==> config.mk <==
export PLATFORM = ihp-sg13g2
export DESIGN_NAME = sync_fifo_wc
export DESIGN_NICKNAME = d
export VERILOG_FILES = /design/src/rtl/sync_fifo_wc.sv
export SDC_FILE = /design/constraint.sdc
export NUM_CORES = 1
export LEC_CHECK = 0
export ABC_AREA = 1
export BUFFER_PORTS_ARGS = -buffer_cell sg13g2_buf_1
export CORE_MARGIN = 18
export CORE_UTILIZATION = 53
export CTS_CLUSTER_DIAMETER = 150
export CTS_CLUSTER_SIZE = 4
export DETAILED_ROUTE_END_ITERATION = 6
export GPL_TIMING_DRIVEN = 0
export PLACE_DENSITY = 0.78
export SLEW_MARGIN = 20
export SYNTH_ARGS = -nofsm -noshare
export SYNTH_HDL_FRONTEND = slang
export SYNTH_SLANG_ARGS = --single-unit
==> constraint.sdc <==
create_clock -name clk -period 1.6 [get_ports clk]
set_input_delay 0.24 -clock clk [delete_from_list [all_inputs] [get_ports clk]]
set_output_delay 0.24 -clock clk [all_outputs]
set_load 0.01 [all_outputs]
==> src/rtl/sync_fifo_wc.sv <==
// Single-clock width-converting FIFO; storage and pointers are kept in narrow units.
// Define SYNC_FIFO_WC_ERR_EN to enable the sticky overflow/underflow flags.
module sync_fifo_wc #(
  parameter int DEPTH     = 8,
  parameter int WRWIDTH   = 16,
  parameter int RDWIDTH   = 4,
  parameter int AF_THRESH = DEPTH * ((WRWIDTH > RDWIDTH) ? (WRWIDTH / RDWIDTH) : (RDWIDTH / WRWIDTH))
                          - ((WRWIDTH > RDWIDTH) ? (WRWIDTH / RDWIDTH) : (RDWIDTH / WRWIDTH)),
  parameter int AE_THRESH = (WRWIDTH > RDWIDTH) ? (WRWIDTH / RDWIDTH) : (RDWIDTH / WRWIDTH)
) (
  input  logic               clk,
  input  logic               rst,
  input  logic               wr_ea,
  input  logic [WRWIDTH-1:0] din,
  input  logic               rd_ea,
  output logic [RDWIDTH-1:0] dout,
  output logic               rd_valid,
  output logic               full,
  output logic               empty,
  output logic               almost_full,
  output logic               almost_empty,
  output logic [$clog2(DEPTH * ((WRWIDTH > RDWIDTH) ? (WRWIDTH / RDWIDTH) : (RDWIDTH / WRWIDTH))):0] count,
  output logic               overflow,
  output logic               underflow
);
  localparam int NARROW = (WRWIDTH < RDWIDTH) ? WRWIDTH : RDWIDTH;
  localparam int RATIO  = (WRWIDTH > RDWIDTH) ? (WRWIDTH / RDWIDTH) : (RDWIDTH / WRWIDTH);
  localparam int CAP    = DEPTH * RATIO;
  localparam int WU     = WRWIDTH / NARROW;
  localparam int RU     = RDWIDTH / NARROW;
  localparam int AW     = $clog2(CAP);
  localparam int PW     = AW + 1;

  localparam logic [PW-1:0] CAP_L = PW'(CAP);
  localparam logic [PW-1:0] WU_L  = PW'(WU);
  localparam logic [PW-1:0] RU_L  = PW'(RU);
  localparam logic [PW-1:0] AF_L  = PW'(AF_THRESH);
  localparam logic [PW-1:0] AE_L  = PW'(AE_THRESH);

  logic [NARROW-1:0]  mem [CAP];
  logic [PW-1:0]      wr_ptr_q, wr_ptr_d;
  logic [PW-1:0]      rd_ptr_q, rd_ptr_d;
  logic [RDWIDTH-1:0] dout_q, dout_d;
  logic               rd_valid_q, rd_valid_d;
  logic [PW-1:0]      cnt;
  logic [RDWIDTH-1:0] rd_word;
  logic               wr_acc, rd_acc;

  // Pointer difference modulo 2*CAP is the occupancy; the wrap bit keeps full and empty apart.
  assign cnt          = wr_ptr_q - rd_ptr_q;
  assign full         = (CAP_L - cnt) < WU_L;
  assign empty        = cnt < RU_L;
  assign almost_full  = cnt >= AF_L;
  assign almost_empty = cnt <= AE_L;
  assign count        = cnt;
  assign wr_acc       = wr_ea && !full && !rst;
  assign rd_acc       = rd_ea && !empty && !rst;
  assign dout         = dout_q;
  assign rd_valid     = rd_valid_q;

  // Oldest unit lands in the LSBs of the read word.
  genvar gi;
  generate
    for (gi = 0; gi < RU; gi++) begin : g_rd_unit
      assign rd_word[gi*NARROW +: NARROW] = mem[rd_ptr_q[AW-1:0] + AW'(gi)];
    end
  endgenerate

  always_ff @(posedge clk) begin
    if (wr_acc) begin
      for (int i = 0; i < WU; i++) begin
        mem[wr_ptr_q[AW-1:0] + AW'(i)] <= din[i*NARROW +: NARROW];
      end
    end
  end

  always_comb begin
    wr_ptr_d   = wr_ptr_q;
    rd_ptr_d   = rd_ptr_q;
    dout_d     = dout_q;
    rd_valid_d = 1'b0;
    if (wr_acc) begin
      wr_ptr_d = wr_ptr_q + WU_L;
    end
    if (rd_acc) begin
      rd_ptr_d   = rd_ptr_q + RU_L;
      dout_d     = rd_word;
      rd_valid_d = 1'b1;
    end
  end

  always_ff @(posedge clk) begin
    if (rst) begin
      wr_ptr_q   <= '0;
      rd_ptr_q   <= '0;
      dout_q     <= '0;
      rd_valid_q <= 1'b0;
    end else begin
      wr_ptr_q   <= wr_ptr_d;
      rd_ptr_q   <= rd_ptr_d;
      dout_q     <= dout_d;
      rd_valid_q <= rd_valid_d;
    end
  end

`ifdef SYNC_FIFO_WC_ERR_EN
  logic overflow_q, overflow_d;
  logic underflow_q, underflow_d;

  always_comb begin
    overflow_d  = overflow_q | (wr_ea && full);
    underflow_d = underflow_q | (rd_ea && empty);
  end

  always_ff @(posedge clk) begin
    if (rst) begin
      overflow_q  <= 1'b0;
      underflow_q <= 1'b0;
    end else begin
      overflow_q  <= overflow_d;
      underflow_q <= underflow_d;
    end
  end

  assign overflow  = overflow_q;
  assign underflow = underflow_q;
`else
  assign overflow  = 1'b0;
  assign underflow = 1'b0;
`endif

endmodule
# Word-level counts from Yosys, hierarchy flattened
# Memories as Yosys holds them, arrays and structs flattened. A register that Yosys moved wholly into a read port is not among the register bits.
# Cells that the tools add are included.
dict set report word_totals {
  regBits 13
  ramBits 128
  inputBits 20
  elab_cells 25
  n_memories 1
}
# name words word_bits read_ports rd_ports_with_merged_regs write_ports line
set memory_table {}
lappend memory_table {mem 32 4 1 1 4 40} ;# logic [NARROW-1:0] mem [CAP];
dict set report op_classes {
  add_sub_neg 7
  magnitude_cmp 4
  mux 3
  reduce_logical 7
}
# operator count
set ops {}
lappend ops {{adder 5 x 2 -> 5 bit (second input constant)} 2}
lappend ops {{adder 6 x 1 -> 6 bit (second input constant)} 1}
lappend ops {{adder 6 x 3 -> 6 bit (second input constant)} 1}
lappend ops {{greater-or-equal comparator 6 x 5 -> 1 bit (second input constant)} 1}
lappend ops {{<= comparator 6 x 3 -> 1 bit (second input constant)} 1}
lappend ops {{< comparator 6 x 1 -> 1 bit (second input constant)} 1}
lappend ops {{< comparator 6 x 3 -> 1 bit (second input constant)} 1}
lappend ops {{subtractor 6 bit} 1}
lappend ops {{subtractor 6 bit (first input constant)} 1}
lappend ops {{adder 5 x 1 -> 5 bit (second input constant)} 1}
lappend ops {{logical AND 1 bit} 4}
lappend ops {{zero test 1 bit} 3}
lappend ops {{2-to-1 mux 1 bit} 3}

# Longest topological paths before layout
# Gate-level depths: netlist (run 1).
dict set report logic_depth {
  depth_word 8
  mapped_depth 15
  mapped_depth_nobuf 14
}

# Worst setup path after synthesis (run 1)
# OpenSTA, ideal clock, no wires.
dict set report synth_path {
  kind {register -> register}
  from {register wr_ptr_q[2]}
  to {memory mem[31][0] (netlist bit)}
  arrival_time_ns 1.534
  t_required_ns 1.478
  path_slack_ns -0.056
  stages_incl_launch_ff 15
  path_buffers 3
  period_less_slack_ns 1.656
  path_cell_list {dfrbpq_1 -> buf_16 -> xnor2_1 -> nand3_1 -> nand2_1 -> xnor2_1 -> nand2b_1 -> nand2b_1 -> nand3_1 -> nand2_2 -> nor2b_1 -> buf_4 -> buf_8 -> nand2_1 -> o21ai_1}
}
# element line
set synth_lines {}
lappend synth_lines {{start, declared} 41} ;# logic [PW-1:0] wr_ptr_q, wr_ptr_d;
lappend synth_lines {{start signal, assigned} 99} ;# wr_ptr_q <= wr_ptr_d;
lappend synth_lines {{end, declared} 40}

==> results of run 1 <==
==> power by group through the flow <==
stage / clock (W) / sequential (W) / combinational (W)
after floorplan: 0 / 0.00612 / 0.00150
after global placement: 0 / 0.00618 / 0.00210
after detailed placement: 0 / 0.00620 / 0.00224
after CTS: 0.00433 / 0.00617 / 0.00249
after global routing: 0.00451 / 0.00625 / 0.00328
final: 0.00434 / 0.00620 / 0.00303
==> registers in the layout, summed over array words and instances, names as in the netlist <==
signal and flops:
dout 4, mem 128, rd_ptr_q 6, rd_valid 1, wr_ptr_q 4
==> synthesized netlist by cell type <==
cell,number,area share [%]
sg13g2_nand2_1,211,12
sg13g2_dfrbpq_1,143,53
sg13g2_inv_1,102,4.2
sg13g2_nand3_1,96,6.5
sg13g2_o21ai_1,86,5.9
sg13g2_a22oi_1,42,3.4
sg13g2_a21oi_1,33,2.2
sg13g2_buf_1,32,1.7
sg13g2_nor2_1,30,1.6
sg13g2_nand2_2,21,1.7
sg13g2_buf_2,19,1.3
sg13g2_buf_8,12,2.1
sg13g2_nand4_1,11,0.90
sg13g2_buf_4,8,0.87
sg13g2_xnor2_1,7,0.76
sg13g2_nor2_2,5,0.41
sg13g2_nand2b_1,4,0.27
sg13g2_a221oi_1,3,0.33
sg13g2_nor3_1,3,0.20
sg13g2_buf_16,2,0.68
sg13g2_and2_1,1,0.068
sg13g2_nor2b_1,1,0.068
sg13g2_nor2b_2,1,0.095
sg13g2_nor3_2,1,0.12
sg13g2_nor4_1,1,0.082
sg13g2_tiehi,1,0.055
sg13g2_tielo,1,0.055
sg13g2_xor2_1,1,0.11
==> critical path, delay by kind of cell (launching register included) <==
family	cells	cell delay [ns]
flops	1	0.17
compound gates	2	0.16
buf+inv	7	0.69
simple gates	8	0.75
==> through the flow <==
| step | utilization (%) | TNS, ns | setup WS [ns] | instances | hold slack, ns |
|---|---|---|---|---|---|
| after floorplan | - | -0.7008 | -0.01950 | 1021 | 0.2680 |
| after global placement | 59.54 | -41.32 | -0.4169 | 1038 | 0.2780 |
| after detailed placement | 60.97 | -100.84 | -0.9338 | 1086 | 0.2838 |
| after CTS | 70.10 | -22.66 | -0.2514 | 1174 | 0.03091 |
| after global routing | 77.63 | -50.53 | -0.4496 | 1219 | 0.02802 |
| final | 77.63 | -30.17 | -0.2998 | 1219 | 0.04511 |
==> cell usage in the layout (no fill, tap or decap), types with 11 or more instances in the layout <==
master | synthesis | routed
sg13g2_nor2_2 | 5 | 11
sg13g2_o21ai_1 | 86 | 86
sg13g2_buf_16 | 2 | 49
sg13g2_nor2_1 | 30 | 24
sg13g2_nand4_1 | 11 | 11
sg13g2_buf_1 | 32 | 88
sg13g2_inv_1 | 102 | 109
sg13g2_nand2_2 | 21 | 107
sg13g2_a21oi_1 | 33 | 31
sg13g2_nand2_1 | 211 | 125
sg13g2_tiehi | 1 | 143
sg13g2_dfrbpq_1 | 143 | 139
sg13g2_nand3_1 | 96 | 96
sg13g2_buf_2 | 19 | 34
sg13g2_buf_4 | 8 | 11
sg13g2_a22oi_1 | 42 | 42
sg13g2_buf_8 | 12 | 74
==> final cells by class <==
class	instances	area, sq um
inverter	102	580.6
tie	145	1052
multi-input combinational	558	5196
clock inverter	15	81.65
timing repair buffer	133	2263
buffer	73	1301
sequential	143	7013
clock buffer	50	1511
fill	957	5476
==> worst max path at each step <==
stage	startpoint	to	cells after the start
final	wr_ptr_q[3]	mem[28][1]	17
after global routing	wr_ptr_q[3]	mem[7][1]	16
after CTS	rd_ptr_q[3]	full	12
after detailed placement	rd_ptr_q[3]	mem[6][2]	15
after global placement	rd_ptr_q[0]	mem[28][0]	14
after floorplan	rd_ptr_q[2]	mem[31][0]	14
==> what timing repair did <==
| item | CTS | global route |
|---|---|---|
| resized for setup | 93 | 185 |
| pin swaps | 15 | 29 |
| endpoints found under the setup margin | 151 | 151 |
| gates cloned | 0 | 0 |
| setup buffers | 23 | 46 |
==> metal layers <==
layer   up-vias  track usage (%)
Metal1     3518                -
Metal2     3291            28.94
Metal3      426            17.58
Metal4        7           0.6392
Metal5        -                0
==> logic make-up (layout without fill, tap and decap cells) <==
| family | count (synthesis) | count (layout) |
|---|---|---|
| XOR/XNOR | 8 | 8 |
| other | 2 | 145 |
| flip-flops | 143 | 143 |
| buffers and inverters | 175 | 373 |
| AND/OR/NAND/NOR | 386 | 386 |
| AO/OA/AOI/OAI | 164 | 164 |
==> qor.csv, run 1 <==
metric,value,unit
status,finished with violations,
violations in the final reports,"max-fanout violations, negative setup slack",
Max transition margin,84.01,%
Worst Setup End Kind,register,
crit path cell chain,"buf_2, inv_2, nor2_1, o21ai_1, nand3_1, buf_1, nand3_1, nand3_1, nand3_1, buf_4, nand2_2, nor2b_2, buf_8, buf_16, buf_16, nand2_2, o21ai_1",
Final Net Count,1225,
CTS tree,built,
TritonCTS sink count,143,
source of the worst register-to-register timing path,wr_ptr_q[3],
combinational family with the most area after synthesis,simple AND/OR/NAND/NOR gates,
compound-gate portion of the synthesized area,11.86,%
synthesized cell area,0.01331,sq mm
number of detailed-routing iterations run before antenna repair,5,
Internal Power,0.01021,W
TritonCTS buffer count,49,
RSZ-0062 raised after global routing,true,
sum of routed wire segments on Metal2,18.17,mm
end point of the worst hold path,wr_ptr_q[5],
kind of start point of the critical path,register,
core area,0.02447,sq mm
largest clock skew in the final design,0.005353,ns
fraction of layout instances using a drive strength above 1,24.94,%
Starting DRT DRC Count,607,
via count of the first global-routing pass,6773,
clock share of power,32.0,%
Post-CTS Hold Fix Bufs,0,
power per cell area,714.3,mW/mm^2
Die Width,194.5,um
share of total power consumed by net switching,24.75,%
Period minus WS final,1.900,ns
Worst Path Required,1.83,ns
worst vdd ir,13.52,mV
All-Layer GR Usage,11.44,%
diode insertion count for antenna repair,0,
Tap Cells,0,
final standard cell area without fillers,0.01900,sq mm
clock network latency to the later pin of the worst-skew pair,0.37,ns
reg-to-reg endpoint,mem[28][1],
Setup Crit Path Kind,reg2reg,
min-delay src,rst,
average footprint of a synthesized cell,15.16,sq um
final number of max-transition violations,0,
Critical Path Max Stage Delay,0.18,ns
number of failing setup endpoints in the final timing report,148,
maximum number of pins on one net before global-route repair,17,
clock edge transition at the registers on the reported setup and hold paths,0.03,ns
switching power summed over all nets,0.003359,W
max-fanout violation count,1,
simple logic cell fraction of the synthesized area,23.63,%
routed length per instance,29.43,um
power after layout,0.01357,W
register bit count reported by yosys,143,
fin worst setup slack,-0.2998,ns
transition time of the tightest slew-check pin,0.4009,ns
share of the yosys chip area belonging to registers,52.64,%
final-report hold violation count,0,
final critical-path share of the clock period,118.7,%
share of cell area taken by muxes after synthesis,0,%
Starting Density,54.39,%
Worst Hold Class,in2reg,
antenna violations before repair,0,
first-pass GRT wire length,49.09,mm
count of unresolved DRC violations after routing,0,
xor-xnor portion of the synthesized cell area,0.8725,%
Register-to-Register Setup Slack,-0.30,ns
sum of Metal4 wire segment lengths after detailed routing,3.113,mm
post-route antenna net violation count,0,
estimated wirelength of the detail-placed design,22.96,mm
Post-Synthesis Cells,878,
final RePlAce weighted congestion,0.5014,
MaxCap Viol Count,0,
worst reg-to-reg path cell count,17,
combinational cell fraction of total power,22.3,%
overall overflow remaining after global route,0,
standard-cell rows,41,
Yosys warning count,1,
arrival time at the worst endpoint,2.13,ns
growth of design area from synthesis to finish,42.73,%
instance area after placement,0.01492,sq mm
floorplan die area,0.03782,sq mm
Sequential Power Share,45.7,%
number of placed I/O pins,37,
top metal layer carrying routed signals,Metal5,
critical path's most frequent cell,sg13g2_nand3_1,
leakage power,530.2,nW
post-detailed-route via-to-cell ratio,5.941,
maximum level of the CTS H-tree,5,
cell at the slowest stage of the critical path,sg13g2_nand3_1,
clock root buffer,sg13g2_buf_8,
vias after detailed routing,7242,
number of cells traversed by the worst hold path,2,
maximum number of buffers from clock root to sink,3,
Die H,194.5,um
WL Metal3,14.53,mm
maximum net fanout on the critical path,8,
count of cell types in the netlist,28,
Buffers on Ports,17,
maximum clock frequency,526.4,MHz
routed wire length,35.87,mm
Note: power is estimated with default switching activity, not from simulation.
==> inputs of run 2 (changes only) <==
SETUP_SLACK_MARGIN = 0.5   (was unset)
==> qor.csv, run 2 (synthesized netlist as in run 1, its figures left out) <==
metric,value,unit
clock network latency to the later pin of the worst-skew pair,0.38,ns
max FFs per register,128,
worst setup path endpoint,mem[28][2],
RSZ-0062 raised after global routing,true,
final number of max-transition violations,0,
placed cells,1086,
Final Net Count,1235,
cell at the slowest stage of the critical path,sg13g2_dfrbpq_1,
source of the worst register-to-register timing path,rd_ptr_q[3],
arrival time at the worst endpoint,2.18,ns
violations in the final reports,"max-fanout violations, negative setup slack",
Critical Path Max Stage Delay,0.19,ns
routed length per instance,28.96,um
Worst Path Required,1.84,ns
fraction of layout instances using a drive strength above 1,25.06,%
first-pass GRT wire length,48.99,mm
area of the multi-input gates,0.005196,sq mm
overall overflow remaining after global route,0,
Fillers,933,
worst vdd ir,10.55,mV
Worst Setup End Kind,register,
vias after detailed routing,7331,
reg-to-reg endpoint,mem[28][2],
TritonCTS sink count,143,
final-report hold violation count,0,
post-layout utilization of the core,78.03,%
number of failing setup endpoints in the final timing report,149,
max-fanout violation count,1,
Die H,194.5,um
critical path's most frequent cell,sg13g2_nand3_1,
maximum net fanout on the critical path,8,
final RePlAce weighted congestion,0.5008,
CTS tree,built,
Register-to-Register Setup Slack,-0.34,ns
FF+latch area,0.007013,sq mm
routed wire length,35.59,mm
clock root buffer,sg13g2_buf_8,
power per cell area,718.0,mW/mm^2
Buffers on Ports,17,
kind of start point of the critical path,register,
pre-CTS setup slack,-0.9367,ns
crit path cell chain,"buf_8, buf_16, buf_1, nor2_1, o21ai_1, nand3_1, nand3_1, nand3_1, nand3_1, buf_4, nand2_2, nor2b_2, buf_8, buf_8, buf_16, nand2_2, o21ai_1",
estimated wirelength of the detail-placed design,23.04,mm
All-Layer GR Usage,11.46,%
Period minus WS final,1.937,ns
antenna violations before repair,0,
"commonest non-fill, non-tap cell in the layout",sg13g2_tiehi,
post-route antenna net violation count,0,
number of standard cells in the final layout excluding fillers,1229,
worst reg-to-reg path cell count,17,
maximum clock frequency,516.2,MHz
maximum number of buffers from clock root to sink,3,
maximum number of pins on one net before global-route repair,17,
final standard cell area without fillers,0.01910,sq mm
kind of cell adding the most delay to the critical path,simple AND/OR/NAND/NOR gates,
fin worst setup slack,-0.3373,ns
diode insertion count for antenna repair,0,
clock edge transition at the registers on the reported setup and hold paths,0.03,ns
Max transition margin,84.22,%
largest clock skew in the final design,0.01168,ns
buffers and inverters on the worst path,7,
growth of design area from synthesis to finish,43.47,%
number of detailed-routing iterations run before antenna repair,5,
leakage power,527.6,nW
transition time of the tightest slew-check pin,0.3956,ns
crit path launch,rd_ptr_q[3],
count of unresolved DRC violations after routing,0,
standard-cell rows,41,
Starting Density,54.39,%
MaxCap Viol Count,0,
floorplan die area,0.03782,sq mm
Stages on worst setup path,17,
TritonCTS buffer count,49,
via count of the first global-routing pass,6762,
status,finished with violations,
Worst Hold Class,in2reg,
Setup Crit Path Kind,reg2reg,
most used cells in the layout excluding fill and tap cells,"143 x sg13g2_tiehi, 139 x sg13g2_dfrbpq_1, 137 x sg13g2_nand2_1",
maximum level of the CTS H-tree,5,
Starting DRT DRC Count,675,
Die Width,194.5,um
core area,0.02447,sq mm
post-detailed-route via-to-cell ratio,5.965,
Tap Cells,0,
number of placed I/O pins,37,
final critical-path share of the clock period,121.1,%
instance area after placement,0.01517,sq mm
==> run 2: changes by cell type in the layout (fill, tap and decap cells not counted), moves of 2 or more <==
| cell | change |
|---|---|
| sg13g2_nand2_1 | +12 |
| sg13g2_nand2_2 | -12 |
| sg13g2_buf_4 | +9 |
| sg13g2_buf_2 | +5 |
| sg13g2_inv_2 | -5 |
| sg13g2_buf_8 | -4 |
| sg13g2_nor2_1 | -4 |
| sg13g2_nor2_2 | +4 |
| sg13g2_inv_4 | +3 |
| sg13g2_a21oi_1 | -2 |
| sg13g2_a21oi_2 | +2 |
| sg13g2_inv_1 | +2 |
==> run 2: layer usage <==
layer	track usage, %	wire length (um)	vias up
Metal2	28.52	17720	3387
Metal3	18.16	14750	423
Metal4	0.3719	3037	10
Metal5	0	84	-
Metal1	-	-	3511
==> run 2: metrics by stage <==
| step | TNS [ns] | total power [W] | hold slack (ns) |
|---|---|---|---|
| 2_1_floorplan | -0.7046 | 0.007651 | 0.2671 |
| 3_3_place_gp | -40.06 | 0.008301 | 0.2766 |
| 3_5_place_dp | -102.27 | 0.008475 | 0.2815 |
| 4_1_cts | -23.00 | 0.01314 | 0.0005211 |
| 5_1_grt | -55.78 | 0.01421 | 0.04372 |
| 6_report | -37.22 | 0.01371 | 0.07237 |
==> run 2: worst min-delay path by stage <==
stage / from / to / cells past startpoint
2_1_floorplan: mem[15][0] / mem[15][0] / 2
3_3_place_gp: mem[12][1] / mem[12][1] / 2
3_5_place_dp: mem[14][3] / mem[14][3] / 2
4_1_cts: rst / wr_ptr_q[5] / 2
5_1_grt: din[5] / mem[9][1] / 3
6_report: din[5] / mem[1][1] / 3
==> run 2: final cells by class <==
class | instances | share of cell area [%]
plain buffers | 73 | 7.078
multi-input cells | 558 | 27.21
clock buffers | 50 | 7.914
inverters | 102 | 3.078
clock inverters | 15 | 0.4276
tie cells | 145 | 5.511
flip-flops and latches | 143 | 36.72
repair buffers | 143 | 12.06
==> run 2: worst min-delay path, delay by kind of cell <==
kind | cells | cell delay (ns)
compound gates | 1 | 0.03
buf+inv | 1 | 0.09
simple gates | 1 | 0.04
==> run 2: report_power, final <==
part	switching [W]	total, W	internal (W)
sequential	0.000307	0.00620	0.00590
combinational	0.00176	0.00316	0.00140
clock	0.00135	0.00435	0.00300
total	0.00341	0.0137	0.0103
==> run 2: repair_timing <==
item                                   in CTS  in global routing
setup buffers                              38                 39
endpoints found under the hold margin       0                  1
resized for setup                         121                131
hold buffers                                0                  1
gates cloned                                0                  0
setup endpoints to repair                 152                152
pin swaps                                  20                 26
==> inputs of run 3 (changes only) <==
--- a/config.mk
+++ b/config.mk
@@ -8,5 +8,5 @@
 export ABC_AREA = 1
 export BUFFER_PORTS_ARGS = -buffer_cell sg13g2_buf_1
-export CORE_MARGIN = 18
+export CORE_MARGIN = 20
 export CORE_UTILIZATION = 53
 export CTS_CLUSTER_DIAMETER = 150
==> constraint.sdc (replaced) <==
create_clock -name clk -period 1.6 [get_ports clk]
set_input_delay 0 -clock clk [delete_from_list [all_inputs] [get_ports clk]]
set_output_delay 0 -clock clk [all_outputs]
set_load 0.01 [all_outputs]
==> qor.csv, run 3 (synthesized netlist as in run 1, its figures left out) <==
metric,value,unit
transition time of the tightest slew-check pin,0.4293,ns
sum of routed wire segments on Metal2,19.95,mm
count of unresolved DRC violations after routing,0,
clock network latency to the later pin of the worst-skew pair,0.37,ns
largest clock skew in the final design,0.006530,ns
switching power summed over all nets,0.003628,W
clock root buffer,sg13g2_buf_8,
Critical Path Max Stage Delay,0.21,ns
clock share of power,30.9,%
share of total power consumed by net switching,25.50,%
number of standard cells in the final layout excluding fillers,1278,
arrival time at the worst endpoint,2.22,ns
"commonest non-fill, non-tap cell in the layout",sg13g2_tiehi,
clock edge transition at the registers on the reported setup and hold paths,0.03,ns
reg-to-reg endpoint,mem[9][0],
Worst Hold Class,in2reg,
RSZ-0062 raised after global routing,true,
cell at the slowest stage of the critical path,sg13g2_dfrbpq_2,
floorplan die area,0.03939,sq mm
Max transition margin,82.88,%
crit path cell chain,"nor2_1, buf_4, nand3_1, nand3_1, nand2_2, nand2_2, nand3_1, nand3_1, buf_4, nand2_2, buf_1, nor2_2, buf_8, buf_16, buf_16, nand2_2, o21ai_1",
standard-cell rows,41,
kind of start point of the critical path,register,
maximum number of pins on one net before global-route repair,17,
most used cells in the layout excluding fill and tap cells,"143 x sg13g2_tiehi, 140 x sg13g2_nand2_1, 138 x sg13g2_dfrbpq_1",
maximum net fanout on the critical path,8,
Final Net Count,1284,
number of placed I/O pins,37,
maximum clock frequency,501.3,MHz
final critical-path share of the clock period,124.7,%
Worst Setup End Kind,register,
combinational cell fraction of total power,25.4,%
post-route antenna net violation count,0,
first-pass GRT wire length,55.73,mm
routed length per instance,30.03,um
WL Metal3,15.57,mm
kind of cell adding the most delay to the critical path,simple AND/OR/NAND/NOR gates,
number of failing setup endpoints in the final timing report,148,
antenna violations before repair,0,
worst reg-to-reg path cell count,17,
MaxCap Viol Count,0,
sum of Metal4 wire segment lengths after detailed routing,2.798,mm
TritonCTS buffer count,49,
Starting Density,54.39,%
source of the worst register-to-register timing path,rd_ptr_q[1],
final number of max-transition violations,0,
leakage power,499.6,nW
Worst Hold Margin,0.1230,ns
worst vdd ir,9.483,mV
Register-to-Register Setup Slack,-0.39,ns
routed wire length,38.38,mm
Period minus WS final,1.995,ns
max-fanout violation count,1,
Starting DRT DRC Count,711,
Sequential Power Share,43.7,%
maximum number of buffers from clock root to sink,3,
placed cells,1086,
final-report hold violation count,0,
buffers and inverters on the worst path,6,
max FFs per register,128,
min-delay src,wr_ea,
core area,0.02447,sq mm
TritonCTS sink count,143,
diode insertion count for antenna repair,0,
violations in the final reports,"max-fanout violations, negative setup slack",
crit path launch,rd_ptr_q[1],
Internal Power,0.01060,W
Die Width,198.5,um
fraction of layout instances using a drive strength above 1,26.76,%
final RePlAce weighted congestion,0.4976,
overall overflow remaining after global route,0,
All-Layer GR Usage,12.70,%
maximum level of the CTS H-tree,5,
vias after detailed routing,7650,
growth of design area from synthesis to finish,52.10,%
Worst Path Required,1.83,ns
post-detailed-route via-to-cell ratio,5.986,
CTS tree,built,
Setup Crit Path Kind,reg2reg,
status,finished with violations,
Die H,198.5,um
power per cell area,702.6,mW/mm^2
number of detailed-routing iterations run before antenna repair,5,
Buffers on Ports,17,
Tap Cells,0,
number of cells traversed by the worst hold path,7,
end point of the worst hold path,mem[17][1],
estimated wirelength of the detail-placed design,23.00,mm
fin worst setup slack,-0.3946,ns
via count of the first global-routing pass,7459,
## run 3: cell types whose count changed in the layout (fill, tap and decap cells not counted), sizes merged
cell	delta
buf	+32
dlygate4sd3	+17
## run 3: timing repair
| item | 4_1_cts | 5_1_grt |
|---|---|---|
| endpoints found under the hold margin | 138 | 0 |
| setup buffers | 86 | 23 |
| endpoints found under the setup margin | 152 | 152 |
| gates resized for setup | 264 | 55 |
| pin swaps | 35 | 26 |
| hold buffers | 18 | 0 |
## run 3: cell type report
class,count,area (sq um)
buffer,73,1412
clock buffer,50,1511
clock inverter,15,81.65
fill,802,4229
inverter,102,615.1
multi-input combinational,558,5200
sequential,143,7014
tie,145,1052
timing repair buffer,192,3358
## run 3: worst max path at each step
stage / end / slack, ns / cells after the start
6_report: mem[9][0] / -0.39 / 17
5_1_grt: mem[9][0] / -0.54 / 18
4_1_cts: almost_empty / -0.25 / 15
3_5_place_dp: mem[24][1] / -0.96 / 17
3_3_place_gp: mem[28][2] / -0.43 / 14
2_1_floorplan: mem[31][0] / -0.02 / 14
## run 3: per-layer routing
metal / part of all wire [%] / vias up / GRT usage (%)
Metal5: 0.17 / - / 0
Metal4: 7.3 / 8 / 0.7166
Metal2: 52 / 3605 / 32.92
Metal1: - / 3621 / -
Metal3: 41 / 416 / 18.89
## run 3: worst min-delay path, delay by kind of cell
family | cells | cell delay [ns]
simple gates | 4 | 0.23
buf+inv | 3 | 0.22
## run 3: stage by stage
stage | util, % | instance area [sq um] | TNS, ns | power [W] | worst slack [ns]
after floorplan | - | 14690 | -0.7008 | 0.007648 | -0.01950
after global placement | 60.53 | 14810 | -40.46 | 0.008302 | -0.4286
after global routing | 82.72 | 20250 | -62.45 | 0.01466 | -0.5382
after detailed placement | 61.95 | 15160 | -101.45 | 0.008468 | -0.9636
final | 82.72 | 20250 | -43.36 | 0.01423 | -0.3946
after CTS | 80.55 | 19710 | -20.88 | 0.01369 | -0.2460
## run 3: power groups by stage
stage                     clock [W]  combinational [W]  sequential [W]
after floorplan                   0            0.00152         0.00613
after global placement            0            0.00212         0.00619
after detailed placement          0            0.00226         0.00621
after CTS                   0.00433            0.00317         0.00619
after global routing        0.00454            0.00385         0.00626
final                       0.00439            0.00362         0.00622
